The PDK used here is ASAP7 with modified .lib files: the timing, capacitance and power values were changed, while the .lef, .gds and wire RC files are unchanged. All results below are for the modified .lib, and differ from what the original PDK gives.

--- config.mk ---
export PLATFORM = asap7
export DESIGN_NAME = button_event_encoder_flat
export DESIGN_NICKNAME = d
export VERILOG_FILES = /design/src/rtl/button_event_encoder_if.sv /design/src/rtl/button_event_encoder.sv /design/src/flat_wrapper.sv
export SDC_FILE = /design/constraint.sdc
export NUM_CORES = 1
export LEC_CHECK = 0
export ABC_AREA = 0
export BC_NLDM_LIB_FILES = /design/modified/asap7sc7p5t_AO_RVT_FF_nldm_211120.lib /design/modified/asap7sc7p5t_INVBUF_RVT_FF_nldm_220122.lib /design/modified/asap7sc7p5t_OA_RVT_FF_nldm_211120.lib /design/modified/asap7sc7p5t_SIMPLE_RVT_FF_nldm_211120.lib /design/modified/asap7sc7p5t_SEQ_RVT_FF_nldm_220123.lib
export BUFFER_PORTS_ARGS = -buffer_cell BUFx2_ASAP7_75t_R
export CORE_MARGIN = 1
export CORE_UTILIZATION = 45
export CORNER = BC
export CTS_BUF_LIST = BUFx16f_ASAP7_75t_R
export CTS_CLUSTER_DIAMETER = 50
export DETAILED_ROUTE_END_ITERATION = 12
export PLACE_DENSITY = 0.7
export SYNTH_ARGS = -nofsm -noshare
export SYNTH_HDL_FRONTEND = slang
export SYNTH_SLANG_ARGS = --single-unit
--- constraint.sdc ---
# times in ps, capacitances in fF
create_clock -name clk -period 1311 [get_ports clk]
set_input_delay 131.1 -clock clk [delete_from_list [all_inputs] [get_ports clk]]
set_output_delay 131.1 -clock clk [all_outputs]
set_load 5 [all_outputs]
--- src/rtl/button_event_encoder_if.sv ---
// Press-event handshake between the button encoder and its consumer.
// The encoder drives a 3-bit button ID with a valid flag; the consumer
// answers with ready. IDs 1..4 name b1..b4, 0 means no entry.
interface button_event_encoder_if;
  logic       press_valid;
  logic [2:0] press_id;
  logic       press_ready;

  modport master (
    output press_valid,
    output press_id,
    input  press_ready
  );

  modport slave (
    input  press_valid,
    input  press_id,
    output press_ready
  );
endinterface

--- src/rtl/button_event_encoder.sv ---
// Button event encoder: synchronizes and debounces four raw push-buttons,
// turns debounced rising edges into pending presses (one slot per button)
// and hands them out one at a time, lowest button first, over a
// valid/ready handshake. Presses that arrive while a button's slot is
// still occupied are lost and tallied in a saturating drop counter.
module button_event_encoder #(
  parameter int DEBOUNCE_CYCLES = 250000,
  parameter int CNT_W           = 20
) (
  input  logic                    clk,
  input  logic                    rst,
  input  logic                    b1,
  input  logic                    b2,
  input  logic                    b3,
  input  logic                    b4,
  button_event_encoder_if.master  press,
  output logic [3:0]              btn_level,
  output logic [7:0]              drop_count
);

  // Counter value on which a level change is finally accepted.
  localparam logic [CNT_W-1:0] CNT_MAX = CNT_W'(DEBOUNCE_CYCLES - 1);

  logic [3:0]       w_raw;
  logic [3:0]       r_sync1;
  logic [3:0]       r_sync2;
  logic [CNT_W-1:0] r_count [4];
  logic [3:0]       r_level;
  logic [3:0]       w_toggle;
  logic [3:0]       w_pressEdge;
  logic [3:0]       r_pending;
  logic [3:0]       w_grant;
  logic [2:0]       w_grantId;
  logic             w_anyPending;
  logic             w_load;
  logic [3:0]       w_clear;
  logic [3:0]       w_dropVec;
  logic [2:0]       w_dropNum;
  logic [8:0]       w_dropSum;
  logic             r_valid;
  logic [2:0]       r_id;
  logic [7:0]       r_drop;

  assign w_raw = {b4, b3, b2, b1};

  // Two-flop synchronizer per button; only the second stage is used.
  always_ff @(posedge clk or posedge rst) begin
    if (rst) begin
      r_sync1 <= '0;
      r_sync2 <= '0;
    end else begin
      r_sync1 <= w_raw;
      r_sync2 <= r_sync1;
    end
  end

  // A level change is accepted on the edge its counter has already seen
  // DEBOUNCE_CYCLES-1 consecutive disagreeing samples plus this one.
  always_comb begin
    w_toggle = '0;
    for (int i = 0; i < 4; i++) begin
      w_toggle[i] = (r_sync2[i] != r_level[i]) && (r_count[i] == CNT_MAX);
    end
  end

  // Only 0->1 transitions of the debounced level are presses.
  assign w_pressEdge = w_toggle & ~r_level;

  // Per-button debounce counter and debounced level.
  always_ff @(posedge clk or posedge rst) begin
    if (rst) begin
      r_level <= '0;
      for (int i = 0; i < 4; i++) begin
        r_count[i] <= '0;
      end
    end else begin
      for (int i = 0; i < 4; i++) begin
        if (r_sync2[i] == r_level[i]) begin
          r_count[i] <= '0;
        end else if (w_toggle[i]) begin
          r_level[i] <= ~r_level[i];
          r_count[i] <= '0;
        end else begin
          r_count[i] <= r_count[i] + CNT_W'(1);
        end
      end
    end
  end

  assign btn_level = r_level;

  // Output register accepts a new entry when empty or when the current
  // entry is being taken by the consumer this cycle.
  assign w_load = ~r_valid | press.press_ready;

  // Fixed priority select over the pending slots, b1 first.
  always_comb begin
    w_grant      = '0;
    w_grantId    = '0;
    w_anyPending = 1'b0;
    if (r_pending[0]) begin
      w_grant      = 4'b0001;
      w_grantId    = 3'd1;
      w_anyPending = 1'b1;
    end else if (r_pending[1]) begin
      w_grant      = 4'b0010;
      w_grantId    = 3'd2;
      w_anyPending = 1'b1;
    end else if (r_pending[2]) begin
      w_grant      = 4'b0100;
      w_grantId    = 3'd3;
      w_anyPending = 1'b1;
    end else if (r_pending[3]) begin
      w_grant      = 4'b1000;
      w_grantId    = 3'd4;
      w_anyPending = 1'b1;
    end
  end

  assign w_clear = w_load ? w_grant : 4'b0000;

  // A press is lost only when its slot is full and not draining this edge;
  // if the slot drains on the same edge the new press simply refills it.
  assign w_dropVec = w_pressEdge & r_pending & ~w_clear;
  assign w_dropNum = {2'b00, w_dropVec[0]} + {2'b00, w_dropVec[1]}
                   + {2'b00, w_dropVec[2]} + {2'b00, w_dropVec[3]};
  assign w_dropSum = {1'b0, r_drop} + {6'b000000, w_dropNum};

  // Pending slots: set on a press edge, cleared when loaded into the output.
  always_ff @(posedge clk or posedge rst) begin
    if (rst) begin
      r_pending <= '0;
    end else begin
      r_pending <= (r_pending & ~w_clear) | w_pressEdge;
    end
  end

  // Single-entry output register holding the event offered to the consumer.
  always_ff @(posedge clk or posedge rst) begin
    if (rst) begin
      r_valid <= 1'b0;
      r_id    <= '0;
    end else if (w_load) begin
      r_valid <= w_anyPending;
      r_id    <= w_grantId;
    end
  end

  assign press.press_valid = r_valid;
  assign press.press_id    = r_id;

  // Saturating tally of lost presses.
  always_ff @(posedge clk or posedge rst) begin
    if (rst) begin
      r_drop <= '0;
    end else if (w_dropSum[8]) begin
      r_drop <= 8'hFF;
    end else begin
      r_drop <= w_dropSum[7:0];
    end
  end

  assign drop_count = r_drop;

endmodule

--- src/flat_wrapper.sv ---
// flat-port wrapper written by rule: the top's interface ports become plain ports
module button_event_encoder_flat 
#(
  parameter int DEBOUNCE_CYCLES = 250000,
  parameter int CNT_W           = 20
)
  (clk, rst, b1, b2, b3, b4, btn_level, drop_count, press_press_valid, press_press_id, press_press_ready);
  button_event_encoder_if press_i ();
  input  logic clk;
  input  logic rst;
  input  logic b1;
  input  logic b2;
  input  logic b3;
  input  logic b4;
  output logic [3:0] btn_level;
  output logic [7:0] drop_count;
  output wire logic [$bits(press_i.press_valid)-1:0] press_press_valid;
  output wire logic [$bits(press_i.press_id)-1:0] press_press_id;
  input wire logic [$bits(press_i.press_ready)-1:0] press_press_ready;
  assign press_press_valid = press_i.press_valid;
  assign press_press_id = press_i.press_id;
  assign press_i.press_ready = press_press_ready;
  button_event_encoder #(.DEBOUNCE_CYCLES(DEBOUNCE_CYCLES), .CNT_W(CNT_W)) u_core (.clk(clk), .rst(rst), .b1(b1), .b2(b2), .b3(b3), .b4(b4), .press(press_i), .btn_level(btn_level), .drop_count(drop_count));
endmodule
--- asap7_excerpts/config.mk ---
# Excerpt of asap7/config.mk
# A value set with ?= is a default, which the design's own settings replace.
export DONT_USE_CELLS          = *x1p*_ASAP7* *xp*_ASAP7*
export DONT_USE_CELLS          += SDF* ICG*
export IO_PLACER_H             ?= M4
export IO_PLACER_V             ?= M5
export MIN_ROUTING_LAYER       ?= M2
export MIN_CLK_ROUTING_LAYER   ?= M4
export MAX_ROUTING_LAYER       ?= M7
--- asap7_excerpts/tech.lef ---
# Excerpt of asap7/lef/asap7_tech_1x_201209.lef
LAYER M2
  TYPE ROUTING ;
  DIRECTION HORIZONTAL ;
  WIDTH 0.018 ;
  PITCH 0.045 0.036 ;
END M2
LAYER M3
  TYPE ROUTING ;
  DIRECTION VERTICAL ;
  PITCH 0.036 ;
  WIDTH 0.018 ;
END M3
LAYER M4
  TYPE ROUTING ;
  DIRECTION HORIZONTAL ;
  PITCH 0.048 ;
  WIDTH 0.024 ;
END M4
LAYER M5
  TYPE ROUTING ;
  DIRECTION VERTICAL ;
  PITCH 0.048 ;
  WIDTH 0.024 ;
END M5
LAYER M6
  TYPE ROUTING ;
  DIRECTION HORIZONTAL ;
  PITCH 0.064 ;
  WIDTH 0.032 ;
END M6
LAYER M7
  TYPE ROUTING ;
  DIRECTION VERTICAL ;
  PITCH 0.064 ;
  WIDTH 0.032 ;
  TYPE ROUTING ;
  DIRECTION VERTICAL ;
END M7
# Excerpt of asap7/lef/asap7sc7p5t_28_R_1x_220121a.lef
SITE asap7sc7p5t
  CLASS CORE ;
  SIZE 0.054 BY 0.270 ;
END asap7sc7p5t
--- asap7_excerpts/setRC.tcl ---
# Excerpt of asap7/setRC.tcl
# Resistance in kohm and capacitance in fF, per um of wire. Final timing uses extracted values instead.
set_layer_rc -layer M2 -resistance 4.62311E-02 -capacitance 1.84542E-01
set_layer_rc -layer M3 -resistance 3.63251E-02 -capacitance 1.53955E-01
set_layer_rc -layer M4 -resistance 2.03083E-02 -capacitance 1.89434E-01
set_layer_rc -layer M5 -resistance 1.93005E-02 -capacitance 1.71593E-01
set_layer_rc -layer M6 -resistance 1.18619E-02 -capacitance 1.76146E-01
set_layer_rc -layer M7 -resistance 1.25311E-02 -capacitance 1.47030E-01
set_wire_rc -signal -resistance 3.23151E-02 -capacitance 1.73323E-01
set_wire_rc -clock -resistance 5.13971E-02 -capacitance 1.44549E-01
--- asap7_excerpts/modified/cells.lib ---
/* modified .lib (not the original values) */
/* An excerpt, not the whole library; the values are the modified ones that the flow read. It holds,
   for a selection of cell families, the type with the most total area after synthesis of the first
   run. Some cells of the worst setup path after synthesis of the first run are included. Delay
   tables are given for some arcs of that path, cut to the rows and columns near its slews and
   loads. Of an arc's conditions, only those that set its delay on the path are kept. The other
   tables are samples, cut to their first index points. All files have the units and conditions of
   the first. Everything else is left out. */
/* /design/modified/asap7sc7p5t_AO_RVT_FF_nldm_211120.lib (modified) */
library (asap7sc7p5t_AO_RVT_FF_nldm_211120) {
  delay_model : table_lookup;
  capacitive_load_unit (1,ff);
  leakage_power_unit : "1pW";
  time_unit : "1ps";
  voltage_unit : "1V";
  nom_voltage : 0.77;
  lu_table_template (delay_template_7x7_x1) {
    variable_1 : input_net_transition;
    variable_2 : total_output_net_capacitance;
  }
  cell (AO21x1_ASAP7_75t_R) {
    area : 0.08748;
    leakage_power () {
      value : 69.7128;
    }
    pin (Y) {
      direction : output;
      function : "(A1 * A2) + (B)";
      timing () {
        related_pin : "B";
        timing_sense : positive_unate;
        timing_type : combinational;
        when : "(!A1 * A2)";
        cell_rise (delay_template_7x7_x1) {
          index_1 ("20, 40, 80");
          index_2 ("0.72, 1.44, 2.88");
          values ( \
            "21.209, 24.4773, 30.5108", \
            "25.5282, 28.8108, 34.831", \
            "30.898, 34.3157, 40.4136" \
          );
        }
      }
    }
    pin (A1) {
      direction : input;
      capacitance : 0.73781;
    }
    pin (A2) {
      direction : input;
      capacitance : 0.754666;
    }
    pin (B) {
      direction : input;
      capacitance : 0.755011;
    }
  }
}
/* /design/modified/asap7sc7p5t_INVBUF_RVT_FF_nldm_220122.lib (modified) */
library (asap7sc7p5t_INVBUF_RVT_FF_nldm_211120) {
  lu_table_template (delay_template_7x7_x1) {
    variable_1 : input_net_transition;
    variable_2 : total_output_net_capacitance;
  }
  cell (BUFx2_ASAP7_75t_R) {
    area : 0.0729;
    leakage_power () {
      value : 70.4527;
    }
    pin (Y) {
      direction : output;
      function : "A";
    }
    pin (A) {
      direction : input;
      capacitance : 0.69245;
    }
  }
  cell (BUFx6f_ASAP7_75t_R) {
    area : 0.1458;
    pin (Y) {
      direction : output;
      function : "A";
      timing () {
        related_pin : "A";
        timing_sense : positive_unate;
        timing_type : combinational;
        cell_fall (delay_template_7x7_x1) {
          index_1 ("5, 10, 20, 40");
          index_2 ("2.88, 5.76, 11.52, 23.04");
          values ( \
            "23.2076, 26.4531, 31.9071, 41.5822", \
            "26.5965, 29.8184, 35.3126, 44.9682", \
            "32.7168, 35.9886, 41.3821, 51.0324", \
            "41.5009, 44.9541, 50.5977, 60.4562" \
          );
        }
      }
    }
    pin (A) {
      direction : input;
      capacitance : 1.59979;
    }
  }
  cell (INVx1_ASAP7_75t_R) {
    area : 0.04374;
    leakage_power () {
      value : 25.4406;
    }
    pin (Y) {
      direction : output;
      function : "!A";
      timing () {
        related_pin : "A";
        timing_sense : negative_unate;
        timing_type : combinational;
        cell_rise (delay_template_7x7_x1) {
          index_1 ("5, 10, 20, 40");
          index_2 ("0.72, 1.44, 2.88");
          values ( \
            "6.22915, 8.5977, 13.2357", \
            "8.00181, 10.6146, 15.2317", \
            "10.5105, 13.9811, 19.4499", \
            "14.0149, 18.6173, 25.9432" \
          );
        }
      }
    }
    pin (A) {
      direction : input;
      capacitance : 0.779436;
    }
  }
}
/* /design/modified/asap7sc7p5t_OA_RVT_FF_nldm_211120.lib (modified) */
library (asap7sc7p5t_OA_RVT_FF_nldm_211120) {
  lu_table_template (delay_template_7x7_x1) {
    variable_1 : input_net_transition;
    variable_2 : total_output_net_capacitance;
  }
  cell (OAI21x1_ASAP7_75t_R) {
    area : 0.11664;
    leakage_power () {
      value : 83.3329;
    }
    pin (Y) {
      direction : output;
      function : "(!A1 * !A2) + (!B)";
      timing () {
        related_pin : "A1";
        timing_sense : negative_unate;
        timing_type : combinational;
        cell_rise (delay_template_7x7_x1) {
          index_1 ("5, 10");
          index_2 ("0.72, 1.44, 2.88");
          values ( \
            "9.3014, 11.6388, 16.1613", \
            "11.138, 13.4388, 17.9751" \
          );
        }
      }
    }
    pin (A1) {
      direction : input;
      capacitance : 1.16486;
    }
    pin (A2) {
      direction : input;
      capacitance : 1.01418;
    }
    pin (B) {
      direction : input;
      capacitance : 1.29616;
    }
  }
}
/* /design/modified/asap7sc7p5t_SIMPLE_RVT_FF_nldm_211120.lib (modified) */
library (asap7sc7p5t_SIMPLE_RVT_FF_nldm_250407) {
  lu_table_template (delay_template_7x7) {
    variable_1 : input_net_transition;
    variable_2 : total_output_net_capacitance;
  }
  power_lut_template (power_template_7x7) {
    variable_1 : input_transition_time;
    variable_2 : total_output_net_capacitance;
  }
  cell (AND3x1_ASAP7_75t_R) {
    area : 0.08748;
    cell_leakage_power : 81.2477;
    leakage_power () {
      value : 81.2477;
    }
    pin (Y) {
      direction : output;
      function : "(A * B * C)";
      timing () {
        related_pin : "A";
        timing_sense : positive_unate;
        timing_type : combinational;
        cell_rise (delay_template_7x7) {
          index_1 ("5, 10");
          index_2 ("0.72, 1.44");
          values ( \
            "20.6844, 24.0461", \
            "22.3334, 25.6764" \
          );
        }
      }
      internal_power () {
        related_pin : "C";
        rise_power (power_template_7x7) {
          index_1 ("5, 10, 20");
          index_2 ("0.72, 1.44, 2.88");
          values ( \
            "0.282457, 0.290128, 0.299384", \
            "0.274129, 0.281717, 0.291002", \
            "0.266401, 0.271365, 0.279636" \
          );
        }
      }
    }
    pin (A) {
      direction : input;
      capacitance : 0.601056;
    }
    pin (B) {
      direction : input;
      capacitance : 0.563451;
    }
    pin (C) {
      direction : input;
      capacitance : 0.593784;
    }
  }
  cell (FAx1_ASAP7_75t_R) {
    area : 0.20412;
    cell_leakage_power : 177.425;
    leakage_power () {
      value : 177.425;
    }
    pin (CON) {
      direction : output;
      function : "(!A * !B) + (!A * !CI) + (!B * !CI)";
      timing () {
        related_pin : "B";
        timing_sense : negative_unate;
        timing_type : combinational;
        when : "(A * !CI)";
        cell_fall (delay_template_7x7) {
          index_1 ("20, 40, 80");
          index_2 ("2.88, 5.76, 11.52");
          values ( \
            "37.5094, 54.6483, 88.5566", \
            "46.2311, 63.6263, 97.5868", \
            "58.8254, 80.4403, 115.731" \
          );
        }
      }
    }
    pin (SN) {
      direction : output;
      function : "(A * B * !CI) + (A * !B * CI) + (!A * B * CI) + (!A * !B * !CI)";
    }
    pin (A) {
      direction : input;
      capacitance : 1.85938;
    }
    pin (B) {
      direction : input;
      capacitance : 2.0402;
    }
    pin (CI) {
      direction : input;
      capacitance : 1.50267;
    }
  }
  cell (NAND2x1_ASAP7_75t_R) {
    area : 0.08748;
    cell_leakage_power : 73.753;
    leakage_power () {
      value : 73.753;
    }
    pin (Y) {
      direction : output;
      function : "(!A) + (!B)";
      timing () {
        related_pin : "A";
        timing_sense : negative_unate;
        timing_type : combinational;
        cell_rise (delay_template_7x7) {
          index_1 ("5, 10, 20");
          index_2 ("0.72, 1.44, 2.88");
          values ( \
            "9.07328, 11.4159, 15.9697", \
            "10.991, 13.3476, 17.9324", \
            "14.3843, 17.1884, 21.9539" \
          );
        }
      }
      internal_power () {
        related_pin : "B";
        rise_power (power_template_7x7) {
          index_1 ("5, 10, 20");
          index_2 ("0.72, 1.44, 2.88");
          values ( \
            "0.145036, 0.158571, 0.170955", \
            "0.132281, 0.144024, 0.157683", \
            "0.127772, 0.134797, 0.144222" \
          );
        }
      }
    }
    pin (A) {
      direction : input;
      capacitance : 1.33794;
    }
    pin (B) {
      direction : input;
      capacitance : 1.33988;
    }
  }
  cell (NOR2x1_ASAP7_75t_R) {
    area : 0.08748;
    cell_leakage_power : 77.0665;
    leakage_power () {
      value : 77.0665;
    }
    pin (Y) {
      direction : output;
      function : "(!A * !B)";
      timing () {
        related_pin : "A";
        timing_sense : negative_unate;
        timing_type : combinational;
        cell_rise (delay_template_7x7) {
          index_1 ("5, 10, 20");
          index_2 ("0.72, 1.44, 2.88");
          values ( \
            "10.1594, 12.9879, 18.5201", \
            "11.9842, 14.903, 20.4629", \
            "14.3352, 17.8152, 23.9932" \
          );
        }
      }
    }
    pin (A) {
      direction : input;
      capacitance : 1.29643;
    }
    pin (B) {
      direction : input;
      capacitance : 1.31399;
    }
  }
  cell (OR3x1_ASAP7_75t_R) {
    area : 0.08748;
    cell_leakage_power : 97.561;
    leakage_power () {
      value : 97.561;
    }
    pin (Y) {
      direction : output;
      function : "(A) + (B) + (C)";
    }
    pin (A) {
      direction : input;
      capacitance : 0.777897;
    }
    pin (B) {
      direction : input;
      capacitance : 0.729693;
    }
    pin (C) {
      direction : input;
      capacitance : 0.769059;
    }
  }
  cell (OR5x1_ASAP7_75t_R) {
    area : 0.11664;
    pin (Y) {
      direction : output;
      function : "(A) + (B) + (C) + (D) + (E)";
      timing () {
        related_pin : "E";
        timing_sense : positive_unate;
        timing_type : combinational;
        cell_fall (delay_template_7x7) {
          index_1 ("10, 20");
          index_2 ("1.44, 2.88");
          values ( \
            "40.4827, 46.3679", \
            "42.1435, 48.0206" \
          );
        }
      }
    }
    pin (A) {
      direction : input;
      capacitance : 0.675135;
    }
    pin (B) {
      direction : input;
      capacitance : 0.621749;
    }
    pin (C) {
      direction : input;
      capacitance : 0.619364;
    }
    pin (D) {
      direction : input;
      capacitance : 0.619847;
    }
    pin (E) {
      direction : input;
      capacitance : 0.668362;
    }
  }
  cell (TIEHIx1_ASAP7_75t_R) {
    area : 0.04374;
    cell_leakage_power : 1.45294;
    leakage_power () {
      value : 1.45294;
    }
    pin (H) {
      direction : output;
      function : "1";
    }
  }
  cell (XNOR2x2_ASAP7_75t_R) {
    area : 0.16038;
    pin (Y) {
      direction : output;
      function : "(A * B) + (!A * !B)";
      timing () {
        related_pin : "B";
        timing_sense : non_unate;
        timing_type : combinational;
        cell_rise (delay_template_7x7) {
          index_1 ("10, 20, 40");
          index_2 ("1.44, 2.88");
          values ( \
            "23.9228, 26.4155", \
            "26.8205, 29.3117", \
            "30.7824, 33.2761" \
          );
        }
      }
    }
    pin (A) {
      direction : input;
      capacitance : 0.887437;
    }
    pin (B) {
      direction : input;
      capacitance : 0.831759;
    }
  }
  cell (XOR2x2_ASAP7_75t_R) {
    area : 0.16038;
    cell_leakage_power : 164.029;
    leakage_power () {
      value : 164.029;
    }
    pin (Y) {
      direction : output;
      function : "(A * !B) + (!A * B)";
    }
    pin (A) {
      direction : input;
      capacitance : 0.816577;
    }
    pin (B) {
      direction : input;
      capacitance : 0.887027;
    }
  }
}
/* /design/modified/asap7sc7p5t_SEQ_RVT_FF_nldm_220123.lib (modified) */
library (asap7sc7p5t_SEQ_RVT_FF_nldm_220123) {
  lu_table_template (delay_template_7x7) {
    variable_1 : input_net_transition;
    variable_2 : total_output_net_capacitance;
  }
  power_lut_template (passive_power_template_7x1) {
    variable_1 : input_transition_time;
  }
  cell (DFFASRHQNx1_ASAP7_75t_R) {
    area : 0.37908;
    leakage_power () {
      value : 183.044;
    }
    pin (QN) {
      direction : output;
      function : "IQN";
      timing () {
        related_pin : "CLK";
        timing_sense : non_unate;
        timing_type : rising_edge;
        cell_fall (delay_template_7x7) {
          index_1 ("5, 10");
          index_2 ("2.88, 5.76, 11.52");
          values ( \
            "83.6943, 100.938, 128.747", \
            "86.4472, 103.686, 131.494" \
          );
        }
      }
    }
    pin (CLK) {
      direction : input;
      capacitance : 0.543404;
      internal_power () {
        when : "(!D * !RESETN * !SETN * !QN)";
        rise_power (passive_power_template_7x1) {
          index_1 ("5, 10, 20");
          values ( \
            "0.18063, 0.178016, 0.175485" \
          );
        }
      }
    }
    pin (D) {
      direction : input;
      capacitance : 0.673303;
    }
    pin (RESETN) {
      direction : input;
      capacitance : 0.867142;
    }
    pin (SETN) {
      direction : input;
      capacitance : 1.25762;
    }
    ff (IQN,IQNN) {
      clear : "!SETN";
      clocked_on : "CLK";
      next_state : "!D";
      preset : "!RESETN";
    }
  }
}
The following results are with the modified .lib, not the original.
# Use of the excerpt's cells after synthesis of the first run
# cell_type count area_um2
set synth_cell_usage {}
lappend synth_cell_usage {DFFASRHQNx1 108 40.941}
lappend synth_cell_usage {AND3x1 66 5.774}
lappend synth_cell_usage {NAND2x1 66 5.774}
lappend synth_cell_usage {OR3x1 37 3.237}
lappend synth_cell_usage {XOR2x2 17 2.726}
lappend synth_cell_usage {OAI21x1 15 1.750}
lappend synth_cell_usage {INVx1 35 1.531}
lappend synth_cell_usage {OR5x1 10 1.166}
lappend synth_cell_usage {XNOR2x2 7 1.123}
lappend synth_cell_usage {FAx1 3 0.612}
lappend synth_cell_usage {AO21x1 6 0.525}
lappend synth_cell_usage {BUFx2 5 0.364}
lappend synth_cell_usage {NOR2x1 4 0.350}
lappend synth_cell_usage {BUFx6f 1 0.146}
lappend synth_cell_usage {TIEHIx1 1 0.044}
lappend synth_cell_usage {{other types (11)} 96 9.229}
lappend synth_cell_usage {total 477 75.291}

# Worst setup path after synthesis of the first run, arc by arc
# No wires, ideal clock.
dict set report synth_path_start {
  path_kind {reg-to-reg}
  launch_clock_arrival_ps 0.0
}
# cell_type pins edges input_transition_ps fanout load_fF cell_delay_ps out_arrival_ps
set synth_path_arcs {}
lappend synth_path_arcs {DFFASRHQNx1 CLK->QN rise->fall 0.0 5 4.03 87.9 87.9}
lappend synth_path_arcs {OR4x1 A->Y fall->fall 57.8 1 1.60 42.3 130.1}
lappend synth_path_arcs {BUFx6f A->Y fall->fall 17.5 9 7.46 36.0 166.1}
lappend synth_path_arcs {OR3x1 C->Y fall->fall 19.9 1 0.67 25.2 191.4}
lappend synth_path_arcs {OR5x1 E->Y fall->fall 10.5 2 1.51 40.8 232.2}
lappend synth_path_arcs {INVx1 A->Y fall->rise 18.5 1 2.04 15.7 247.9}
lappend synth_path_arcs {FAx1 B->SN rise->fall 20.1 3 2.32 74.4 322.3}
lappend synth_path_arcs {OR3x1 B->Y fall->fall 59.1 1 0.75 32.7 355.0}
lappend synth_path_arcs {OR4x1 D->Y fall->fall 11.2 2 1.54 33.8 388.8}
lappend synth_path_arcs {INVx1 A->Y fall->rise 16.3 2 2.78 17.5 406.4}
lappend synth_path_arcs {AO21x1 B->Y rise->rise 24.2 1 2.04 27.9 434.3}
lappend synth_path_arcs {FAx1 B->CON rise->fall 24.0 3 3.86 45.1 479.3}
lappend synth_path_arcs {FAx1 CI->CON fall->rise 71.2 2 1.64 52.4 531.7}
lappend synth_path_arcs {OR3x1 C->Y rise->rise 71.6 2 1.59 26.7 558.4}
lappend synth_path_arcs {XNOR2x2 B->Y rise->rise 14.7 1 0.68 24.0 582.3}
lappend synth_path_arcs {OR2x2 B->Y rise->rise 8.4 1 0.67 15.2 597.5}
dict set report synth_path_end {
  arrival_time_ps 597.5
  required_time_ps 1284.6
  slack_ps 687.2
}

The following results are with the modified .lib, not the original.
==> flow_summary.toml, run 1 <==
[yosys]
postSynthCellCount = 477
ys.flop_type = "DFFASRHQNx1"
yosysUniqueCellTypes = 26
synthArstFlopShare_pct = 100
avgSynthCellArea_um2 = 0.158
ys_seq_area_share_pct = 54.4
yosysWarnings = 1
synth-seq-cells = 108
synthesis.area_um2 = 75.3

[worst_setup_path]
crit_chain = "OR4x1 > OR2x2 > INVx1 > AND4x1 > AND3x1 > FAx1 > OR3x1 > OR4x1 > INVx1 > AO21x1 > FAx1 > FAx1 > OR3x1 > XNOR2x2 > OR2x2"
reg2reg_slack_ps = 644
critPathCaptureType = "flop"
path_class = "reg2reg"
crit_top_cell = "FAx1"
slowest_stage = "DFFASRHQNx1"
cp_max_fo = 7
r2r_end = "u_core.drop_count[5]$_DFF_PP0_"
cp-start-kind = "flop"
arrival_ps = 728
worstRegToRegCells = 15
cp_slowest_stage_delay_ps = 102
required_ps = 1372
timing.rr.start = "u_core.r_count[0]$_DFF_PP0_"

[timing]
setup_viol = 0
fmaxAchievable_mhz = 1500
drv_slew = 0
hold_violations = 0
tns_ps = 0
timing.slew.headroom_pct = 28.1
finalCriticalPeriod_ps = 667
worst_slew_pin_slew_ps = 230
post-route-period-util_pct = 50.9
grt_setup_unrepaired = "false"
finClkSkew_ps = 7.32
setup_slack_ps = 644

[power_and_ir_drop]
ir_drop_mv = 0.755
p_int_mw = 0.0989
pwr-share-seq_pct = 25.5
swShare_pct = 41.4
p_total_mw = 0.169
p_leak_nw = 43.7
power.clock.fraction_pct = 66.3
switchingPower_mw = 0.0699
p_per_area_mw_per_mm2 = 1920
pwr-share-comb_pct = 8.2

[cells_and_area]
nets = 622
final_area_um2 = 87.9
nFillCells = 823
drive_above_1_share_pct = 20.1
antenna_cells = 0
area_delta_synth_final_pct = 16.8

[global_route]
grt_pass1_vias = 4351
grt_overflow = 0
top_usage_layer = "M2"
use_m4_pct = 1.33
grt_pass1_wl_um = 1990
grt_max_degree = 74
grt_util_m3_pct = 12.7
grt_usage_pct = 6.69
m2_usage_pct = 16.3

[routing]
m3WireLength_um = 592
drt_iter0_drc = 162
via_count = 4707
m4RoutedLength_um = 64
wirelength_um = 1180
avgRoutedWirePerCell_um = 1.67
vias_per_cell = 6.62
firstDrtPassIters = 4
remaining_drc_errors = 0
m2_length_um = 498
postRouteAntennaNets = 0

[job]
cap_violations = 0

[floorplan]
fp.dieH_um = 14.9
initial_core_util_pct = 46.0
die-area_um2 = 223
ios = 23
coreArea_um2 = 164
num_rows = 47
die_w_um = 14.9

[placed_design]
place_area_um2 = 83.9
io_buffers = 22
gp_congestion = 0.548
dp_hpwl_um = 835
pre_cts_ws_ps = 644

[run_status]
run_status = "finished clean"

[hold_path]
whs_path_depth = 1
hold_end = "u_core.r_sync1[3]$_DFF_PP0_"
min_from = "b4"
min-delay-path-class = "in2reg"

[clock_network]
clk_pin_slew_ps = 23
tritoncts = "done"
cts_setup_buffers = 0
cts_buffers = 9
post_cts_resized = 0
clock_path_buffers = 2
h-tree-depth = 3
clock_latency_ps = 86
cts.sinks = 108
cts_hold_buf = 0
root_buffer = "BUFx16f"
cell usage in the layout (no fill, tap or decap), drive strengths merged:
master and instances:
AND2 21, AND3 66, AND4 11, AO21 7, AO32 1, AOI21 2
BUF 33, CKINVDC 1, DFFASRHQN 108, FA 3, INV 40, NAND2 66
NOR2 4, OA21 4, OA211 2, OAI21 15, OAI22 2, OR2 33
OR3 37, OR4 19, OR5 10, TIEHI 108, XNOR2 7, XOR2 17
cells by family (layout without fill, tap and decap cells):
logic type / after synthesis / count (layout) / synth area share, %
and+or+nand+nor: 267 / 267 / 32.1
DFF: 108 / 108 / 54.4
buffers and inverters: 41 / 74 / 2.71
AOI/OAI and AO/OA: 33 / 33 / 4.86
xor gates and xnor gates: 24 / 24 / 5.11
adders and majority gates: 3 / 3 / 0.813
other: 1 / 108 / 0.0581
per-layer routing:
layer | share of wire (%) | vias to the layer above
M1 | - | 1780
M2 | 42 | 2745
M3 | 50 | 158
M4 | 5.4 | 22
M5 | 2.4 | 2
M6 | 0 | 0
M7 | 0 | -
synthesized netlist by cell type (all sizes together), types with 3 or more instances:
master       n  area (um^2)
AND2        21         1.90
AND4        11         1.12
OAI21       15         1.75
OR2         33         2.89
DFFASRHQN  108         40.9
OR4         19         1.94
BUF          6        0.510
OR5         10         1.17
FA           3        0.612
NAND2       66         5.77
OR3         37         3.24
NOR2         4        0.350
OA21         4        0.408
XNOR2        7         1.12
AO21         7        0.627
INV         35         1.53
XOR2        17         2.73
AND3        66         5.77
critical path: cells and delay by family (launching register included):
kind            cells  cell delay [ps]
xor+xnor            1               25
flops               1              102
fa+ha+maj           3              184
buf+inv             2               27
compound gates      1               29
simple gates        8              274
flip-flops by register name, indices dropped and copies added, names as in the netlist:
signal,flops
u_core.press.press_id,3
u_core.r_sync1,4
u_core.btn_level,4
u_core.press.press_valid,1
u_core.drop_count,8
u_core.r_pending,4
u_core.r_sync2,4
u_core.r_count,80
power by group through the flow:
stage	clock network, mW	logic, mW	registers (mW)
floorplan	0	0.0120	0.0442
global placement	0	0.0137	0.0442
detailed placement	0	0.0138	0.0443
CTS	0.113	0.0139	0.0430
global route	0.117	0.0149	0.0432
finish	0.112	0.0139	0.0430
area by class of cell:
type,instances,area [um^2],area share (%)
sequential,108,40.9,46.6
multi-input combinational,327,32.3,36.7
tie,108,4.72,5.37
clock buffer,10,3.21,3.65
tap,94,2.74,3.12
timing repair buffer,23,1.69,1.92
inverter,35,1.56,1.77
clock inverter,6,0.773,0.879
worst max path at each step:
stage,from,end,slack [ps],cells after the start
final,u_core.r_count[0]$_DFF_PP0_,u_core.drop_count[5]$_DFF_PP0_,644,15
after floorplan,u_core.r_count[40]$_DFF_PP0_,u_core.drop_count[5]$_DFF_PP0_,687,15
after global routing,u_core.r_count[0]$_DFF_PP0_,u_core.drop_count[5]$_DFF_PP0_,621,15
after CTS,u_core.r_count[0]$_DFF_PP0_,u_core.drop_count[5]$_DFF_PP0_,644,15
after detailed placement,press_press_ready,u_core.drop_count[5]$_DFF_PP0_,644,15
after global placement,press_press_ready,u_core.drop_count[5]$_DFF_PP0_,657,15
stage by stage:
step	util (%)	std cells	hold WS (ps)
after floorplan	-	584	55.1
after global routing	53.7	711	37.5
after detailed placement	51.2	695	55.5
after CTS	53.7	711	37.3
after global placement	51.2	695	55.5
final	53.7	711	41.0
No activity file was read; power rests on OpenSTA's default activity.
==> run 2: changes to the inputs <==
==> constraint.sdc (replaced) <==
# times in ps, capacitances in fF
create_clock -name clk -period 675 [get_ports clk]
set_input_delay 67.5 -clock clk [delete_from_list [all_inputs] [get_ports clk]]
set_output_delay 67.5 -clock clk [all_outputs]
set_load 5 [all_outputs]
The following results are with the modified .lib, not the original.
==> run 2 against run 1 <==
Final cell count is 1.4% higher. Clock power is 96% higher. Flip-flop and latch count stayed put. Design area is 1.5% higher. Worst setup slack worse by 620 ps. Critical path type unchanged.
==> flow_summary.toml, run 2 (same netlist as run 1, synthesis figures left out) <==
[worst_setup_path]
timing.rr.start = "u_core.r_count[0]$_DFF_PP0_"
startpoint = "u_core.r_count[0]$_DFF_PP0_"
cp_slowest_stage_delay_ps = 102
arrival_ps = 707
crit_top_cell = "FAx1"
slowest_stage = "DFFASRHQNx1"
cp_max_fo = 5
required_ps = 736
path_class = "reg2reg"
critPathCaptureType = "flop"
worstRegToRegCells = 15
reg2reg_slack_ps = 29
crit_chain = "OR4x1 > OR2x2 > INVx1 > AND4x1 > AND3x1 > FAx1 > OR3x1 > OR4x1 > INVx1 > AO21x1 > FAx1 > FAx1 > OR3x1 > XNOR2x2 > OR2x2"
r2r_end = "u_core.drop_count[5]$_DFF_PP0_"
cp-start-kind = "flop"

[global_route]
grt_usage_pct = 6.56
grt_pass1_vias = 4341
grt_pass1_wl_um = 1980
grt_max_degree = 86
grt_overflow = 0

[routing]
via_count = 4680
drt_iter0_drc = 124
postRouteAntennaNets = 0
m3WireLength_um = 577
vias_per_cell = 6.49
wirelength_um = 1170
m2_length_um = 496
firstDrtPassIters = 3
avgRoutedWirePerCell_um = 1.62
remaining_drc_errors = 0
m4RoutedLength_um = 61

[cells_and_area]
regMostFlops = "u_core.r_count"
largest_reg_flops = 80
antenna_cells = 0
drive_above_1_share_pct = 21.4
final_util_pct = 54.5
area_delta_synth_final_pct = 18.5
layout_common_cells = "DFFASRHQNx1, TIEHIx1, NAND2x1, AND3x1, OR3x1"
nets = 632
final_area_um2 = 89.2

[run_status]
run_status = "finished clean"

[timing]
post-route-period-util_pct = 95.7
finalCriticalPeriod_ps = 646
timing.slew.headroom_pct = 65.0
setup_viol = 0
hold_violations = 0
grt_setup_unrepaired = "false"
setup_slack_ps = 28.9
drv_slew = 0
tns_ps = 0
finClkSkew_ps = 6.28
fmaxAchievable_mhz = 1550
worst_slew_pin_slew_ps = 112

[placed_design]
gp_congestion = 0.552
pre_cts_ws_ps = 37.2
dp_hpwl_um = 834
io_buffers = 22
place_area_um2 = 84.2

[floorplan]
die-area_um2 = 223
coreArea_um2 = 164
fp.dieH_um = 14.9
num_rows = 47
initial_core_util_pct = 46.0
die_w_um = 14.9
ios = 23

[power_and_ir_drop]
p_per_area_mw_per_mm2 = 3730
ir_drop_mv = 1.54
p_leak_nw = 45.0
p_total_mw = 0.333

[clock_network]
clock_path_buffers = 2
root_buffer = "BUFx16f"
cts_setup_buffers = 0
cts_buffers = 9
clk_pin_slew_ps = 23
clock_latency_ps = 85
cts_hold_buf = 4
h-tree-depth = 3
tritoncts = "done"
cts.sinks = 108
post_cts_resized = 0

[hold_path]
min_from = "b2"
hold_end = "u_core.r_sync1[1]$_DFF_PP0_"
whs_path_depth = 2
min-delay-path-class = "in2reg"

[job]
cap_violations = 0
[run 2: cell types whose count changed in the layout (fill, tap and decap cells not counted)]
cell / before / now
CKINVDCx5p33: 1 / 0
INVx6: 1 / 0
INVx3: 1 / 3
BUFx24: 0 / 1
BUFx3: 1 / 4
BUFx16f: 10 / 12
INVx4: 1 / 0
BUFx2: 22 / 27
[run 2: worst max-delay path: cells and delay by family (launching register included)]
kind	cells	cell delay, ps
DFF	1	102
and+or+nand+nor	8	254
buffers and inverters	2	26
xor gates and xnor gates	1	24
adders and majority gates	3	187
AOI/OAI and AO/OA	1	29
[run 2: cell type report]
| cell class | count | area, um^2 |
|---|---|---|
| Tap cell | 94 | 2.74 |
| Clock buffer | 11 | 3.53 |
| Tie cell | 108 | 4.72 |
| Inverter | 35 | 1.56 |
| Clock inverter | 5 | 0.394 |
| Multi-Input combinational cell | 327 | 32.3 |
| Fill cell | 808 | 74.5 |
| Sequential cell | 108 | 40.9 |
| Timing Repair Buffer | 33 | 3.08 |
[run 2: how the worst max path moves through the flow]
stage / endpoint / slack (ps) / cells past startpoint
finish: u_core.drop_count[5]$_DFF_PP0_ / 29 / 15
global route: u_core.drop_count[5]$_DFF_PP0_ / 8 / 15
CTS: u_core.drop_count[5]$_DFF_PP0_ / 30 / 15
detailed placement: u_core.drop_count[5]$_DFF_PP0_ / 37 / 15
global placement: u_core.drop_count[5]$_DFF_PP0_ / 55 / 15
floorplan: u_core.drop_count[5]$_DFF_PP0_ / 51 / 15
[run 2: through the flow]
step	hold slack [ps]	cells
2_1_floorplan	49.7	584
4_1_cts	1.76	718
3_3_place_gp	55.4	698
3_5_place_dp	55.7	698
6_report	5.61	721
5_1_grt	1.33	721
[run 2: power by group]
group / leakage [nW] / total [mW] / switching (mW) / internal, mW
sequential: 10.7 / 0.0834 / 0.00453 / 0.0789
clock: 3.12 / 0.220 / 0.107 / 0.114
combinational: 31.2 / 0.0290 / 0.0200 / 0.00897
[run 2: per-layer routing]
metal | global-route usage [%] | part of all wire (%)
M7 | 0 | 0
M6 | 0 | 0
M5 | 2.34 | 2.5
M4 | 1.30 | 5.2
M3 | 12.9 | 50
M2 | 15.7 | 43
==> run 3: changes to the inputs <==
==> constraint.sdc (replaced) <==
# times in ps, capacitances in fF
create_clock -name clk -period 675 [get_ports clk]
set_input_delay 135 -clock clk [delete_from_list [all_inputs] [get_ports clk]]
set_output_delay 135 -clock clk [all_outputs]
set_load 5 [all_outputs]
The following results are with the modified .lib, not the original.
==> run 3 against run 2 <==
First-iteration DRC count rose by 22%. Clock power down 7%. Fmax grew 3.6%. Final cell count is 0.69% lower. Register-to-register slack improved by 22 ps. Utilization down 0.74 points. Worst setup slack better by 22 ps. Sequential power barely moved. Critical path depth decreased by 1. Combinational power decreased by 6%. Non-clock buffer count decreased by 4. Count of clock-buffer cells in the layout down 1. Critical endpoint unchanged. Highest routed layer unchanged.
==> flow_summary.toml, run 3 (same netlist as run 1, synthesis figures left out) <==
[routing]
m4RoutedLength_um = 74
postRouteAntennaNets = 0
m2_length_um = 471
avgRoutedWirePerCell_um = 1.62
drt_iter0_drc = 151
via_count = 4707
m3WireLength_um = 583
firstDrtPassIters = 3
remaining_drc_errors = 0
wirelength_um = 1160
vias_per_cell = 6.57

[power_and_ir_drop]
ir_drop_mv = 1.81
pwr-share-comb_pct = 8.7
swShare_pct = 39.8
power.clock.fraction_pct = 64.8
p_per_area_mw_per_mm2 = 3570
p_leak_nw = 44.2
pwr-share-seq_pct = 26.5
p_int_mw = 0.189
switchingPower_mw = 0.125
p_total_mw = 0.314

[worst_setup_path]
crit_chain = "AND4x1 > AND4x1 > AND4x1 > AND3x1 > FAx1 > OR3x1 > OR4x1 > INVx1 > AO21x1 > FAx1 > FAx1 > OR3x1 > XNOR2x2 > OR2x2"
cp_max_fo = 5
critPathCaptureType = "flop"
r2r_end = "u_core.drop_count[5]$_DFF_PP0_"
required_ps = 735
reg2reg_slack_ps = 51
cp-start-kind = "flop"
arrival_ps = 684
path_class = "reg2reg"
worstRegToRegCells = 14
cp_top_family = "simple AND/OR/NAND/NOR gates"
slowest_stage = "DFFASRHQNx1"
path_buf_inv = 1
cp_slowest_stage_delay_ps = 103
timing.rr.start = "u_core.r_count[13]$_DFF_PP0_"

[placed_design]
io_buffers = 22
place_area_um2 = 84.5
dp_hpwl_um = 823
gp_congestion = 0.569
pre_cts_ws_ps = 25.7
dp_cells = 701

[global_route]
grt_max_degree = 65
grt_usage_pct = 6.62
grt_pass1_wl_um = 1970
grt_overflow = 0
m2_usage_pct = 15.6
top_usage_layer = "M2"
grt_pass1_vias = 4417
use_m4_pct = 1.39
grt_util_m3_pct = 13.0

[run_status]
run_status = "finished clean"

[clock_network]
tritoncts = "done"
clock_latency_ps = 86
h-tree-depth = 3
cts_setup_buffers = 0
clock_path_buffers = 2
cts_hold_buf = 0
cts_buffers = 9
cts.sinks = 108
post_cts_resized = 0
clk_pin_slew_ps = 25
root_buffer = "BUFx16f"

[cells_and_area]
largest_reg_flops = 80
regMostFlops = "u_core.r_count"
nFillCells = 859
multi_input_area_um2 = 32.3
final_area_um2 = 88.0
ff_latch_area_um2 = 40.9
drive_above_1_share_pct = 20.6
nets = 628
layout_common_cells = "DFFASRHQNx1, TIEHIx1, NAND2x1, AND3x1, OR3x1"
area_delta_synth_final_pct = 16.9
finalNonFillerCells = 716
antenna_cells = 0

[hold_path]
whs_path_depth = 1
min_from = "b4"
hold_end = "u_core.r_sync1[3]$_DFF_PP0_"
min-delay-path-class = "in2reg"

[job]
cap_violations = 0

[floorplan]
coreArea_um2 = 164
fp.dieH_um = 14.9
num_rows = 47
ios = 23
initial_core_util_pct = 46.0
die-area_um2 = 223
die_w_um = 14.9

[timing]
grt_setup_unrepaired = "false"
setup_slack_ps = 51.3
drv_slew = 0
finalCriticalPeriod_ps = 624
setup_viol = 0
worst_slew_pin_slew_ps = 230
tns_ps = 0
timing.slew.headroom_pct = 28.0
finClkSkew_ps = 7.74
fmaxAchievable_mhz = 1600
hold_violations = 0
post-route-period-util_pct = 92.4
==> run 3: changes by cell type in the layout (fill, tap and decap cells not counted) <==
| cell | before | now |
|---|---|---|
| BUFx16f | 12 | 10 |
| BUFx2 | 27 | 22 |
| BUFx24 | 1 | 0 |
| BUFx3 | 4 | 6 |
| BUFx6f | 0 | 1 |
| INVx1 | 35 | 36 |
| INVx3 | 3 | 4 |
| INVx5 | 2 | 0 |
==> run 3: metal layers <==
layer | vias up | share of wire, %
M1 | 1791 | -
M2 | 2712 | 41
M3 | 183 | 50
M4 | 21 | 6.4
M5 | 0 | 2.5
M6 | 0 | 0
M7 | - | 0
==> run 3: how the worst max path moves through the flow <==
stage	end	start	cells past startpoint	slack, ps
2_1_floorplan	u_core.drop_count[5]$_DFF_PP0_	press_press_ready	14	49
3_3_place_gp	u_core.drop_count[5]$_DFF_PP0_	press_press_ready	15	33
3_5_place_dp	u_core.drop_count[5]$_DFF_PP0_	press_press_ready	15	26
4_1_cts	u_core.drop_count[5]$_DFF_PP0_	u_core.r_count[0]$_DFF_PP0_	15	50
5_1_grt	u_core.drop_count[5]$_DFF_PP0_	u_core.r_count[0]$_DFF_PP0_	15	28
6_report	u_core.drop_count[5]$_DFF_PP0_	u_core.r_count[13]$_DFF_PP0_	14	51
==> run 3: layout make-up <==
| class | instances | share of cell area [%] |
|---|---|---|
| clock buffers | 10 | 3.64 |
| clock inverters | 5 | 0.348 |
| inverters | 35 | 1.77 |
| multi-input cells | 327 | 36.7 |
| flip-flops and latches | 108 | 46.5 |
| well taps | 94 | 3.11 |
| tie cells | 108 | 5.37 |
| repair buffers | 29 | 2.58 |
==> run 3: per-stage QoR <==
step	hold WS, ps	util, %
final	44.4	53.7
after global routing	43.9	53.7
after CTS	42.0	53.7
after detailed placement	56.2	51.6
after global placement	55.6	51.6
after floorplan	55.1	-
==> run 3: power groups by stage <==
| stage | clock, mW | sequential (mW) | combinational, mW |
|---|---|---|---|
| after detailed placement | 0 | 0.0859 | 0.0273 |
| final | 0.204 | 0.0833 | 0.0274 |
| after floorplan | 0 | 0.0858 | 0.0234 |
| after global routing | 0.213 | 0.0836 | 0.0294 |
| after global placement | 0 | 0.0858 | 0.0271 |
| after CTS | 0.206 | 0.0833 | 0.0274 |
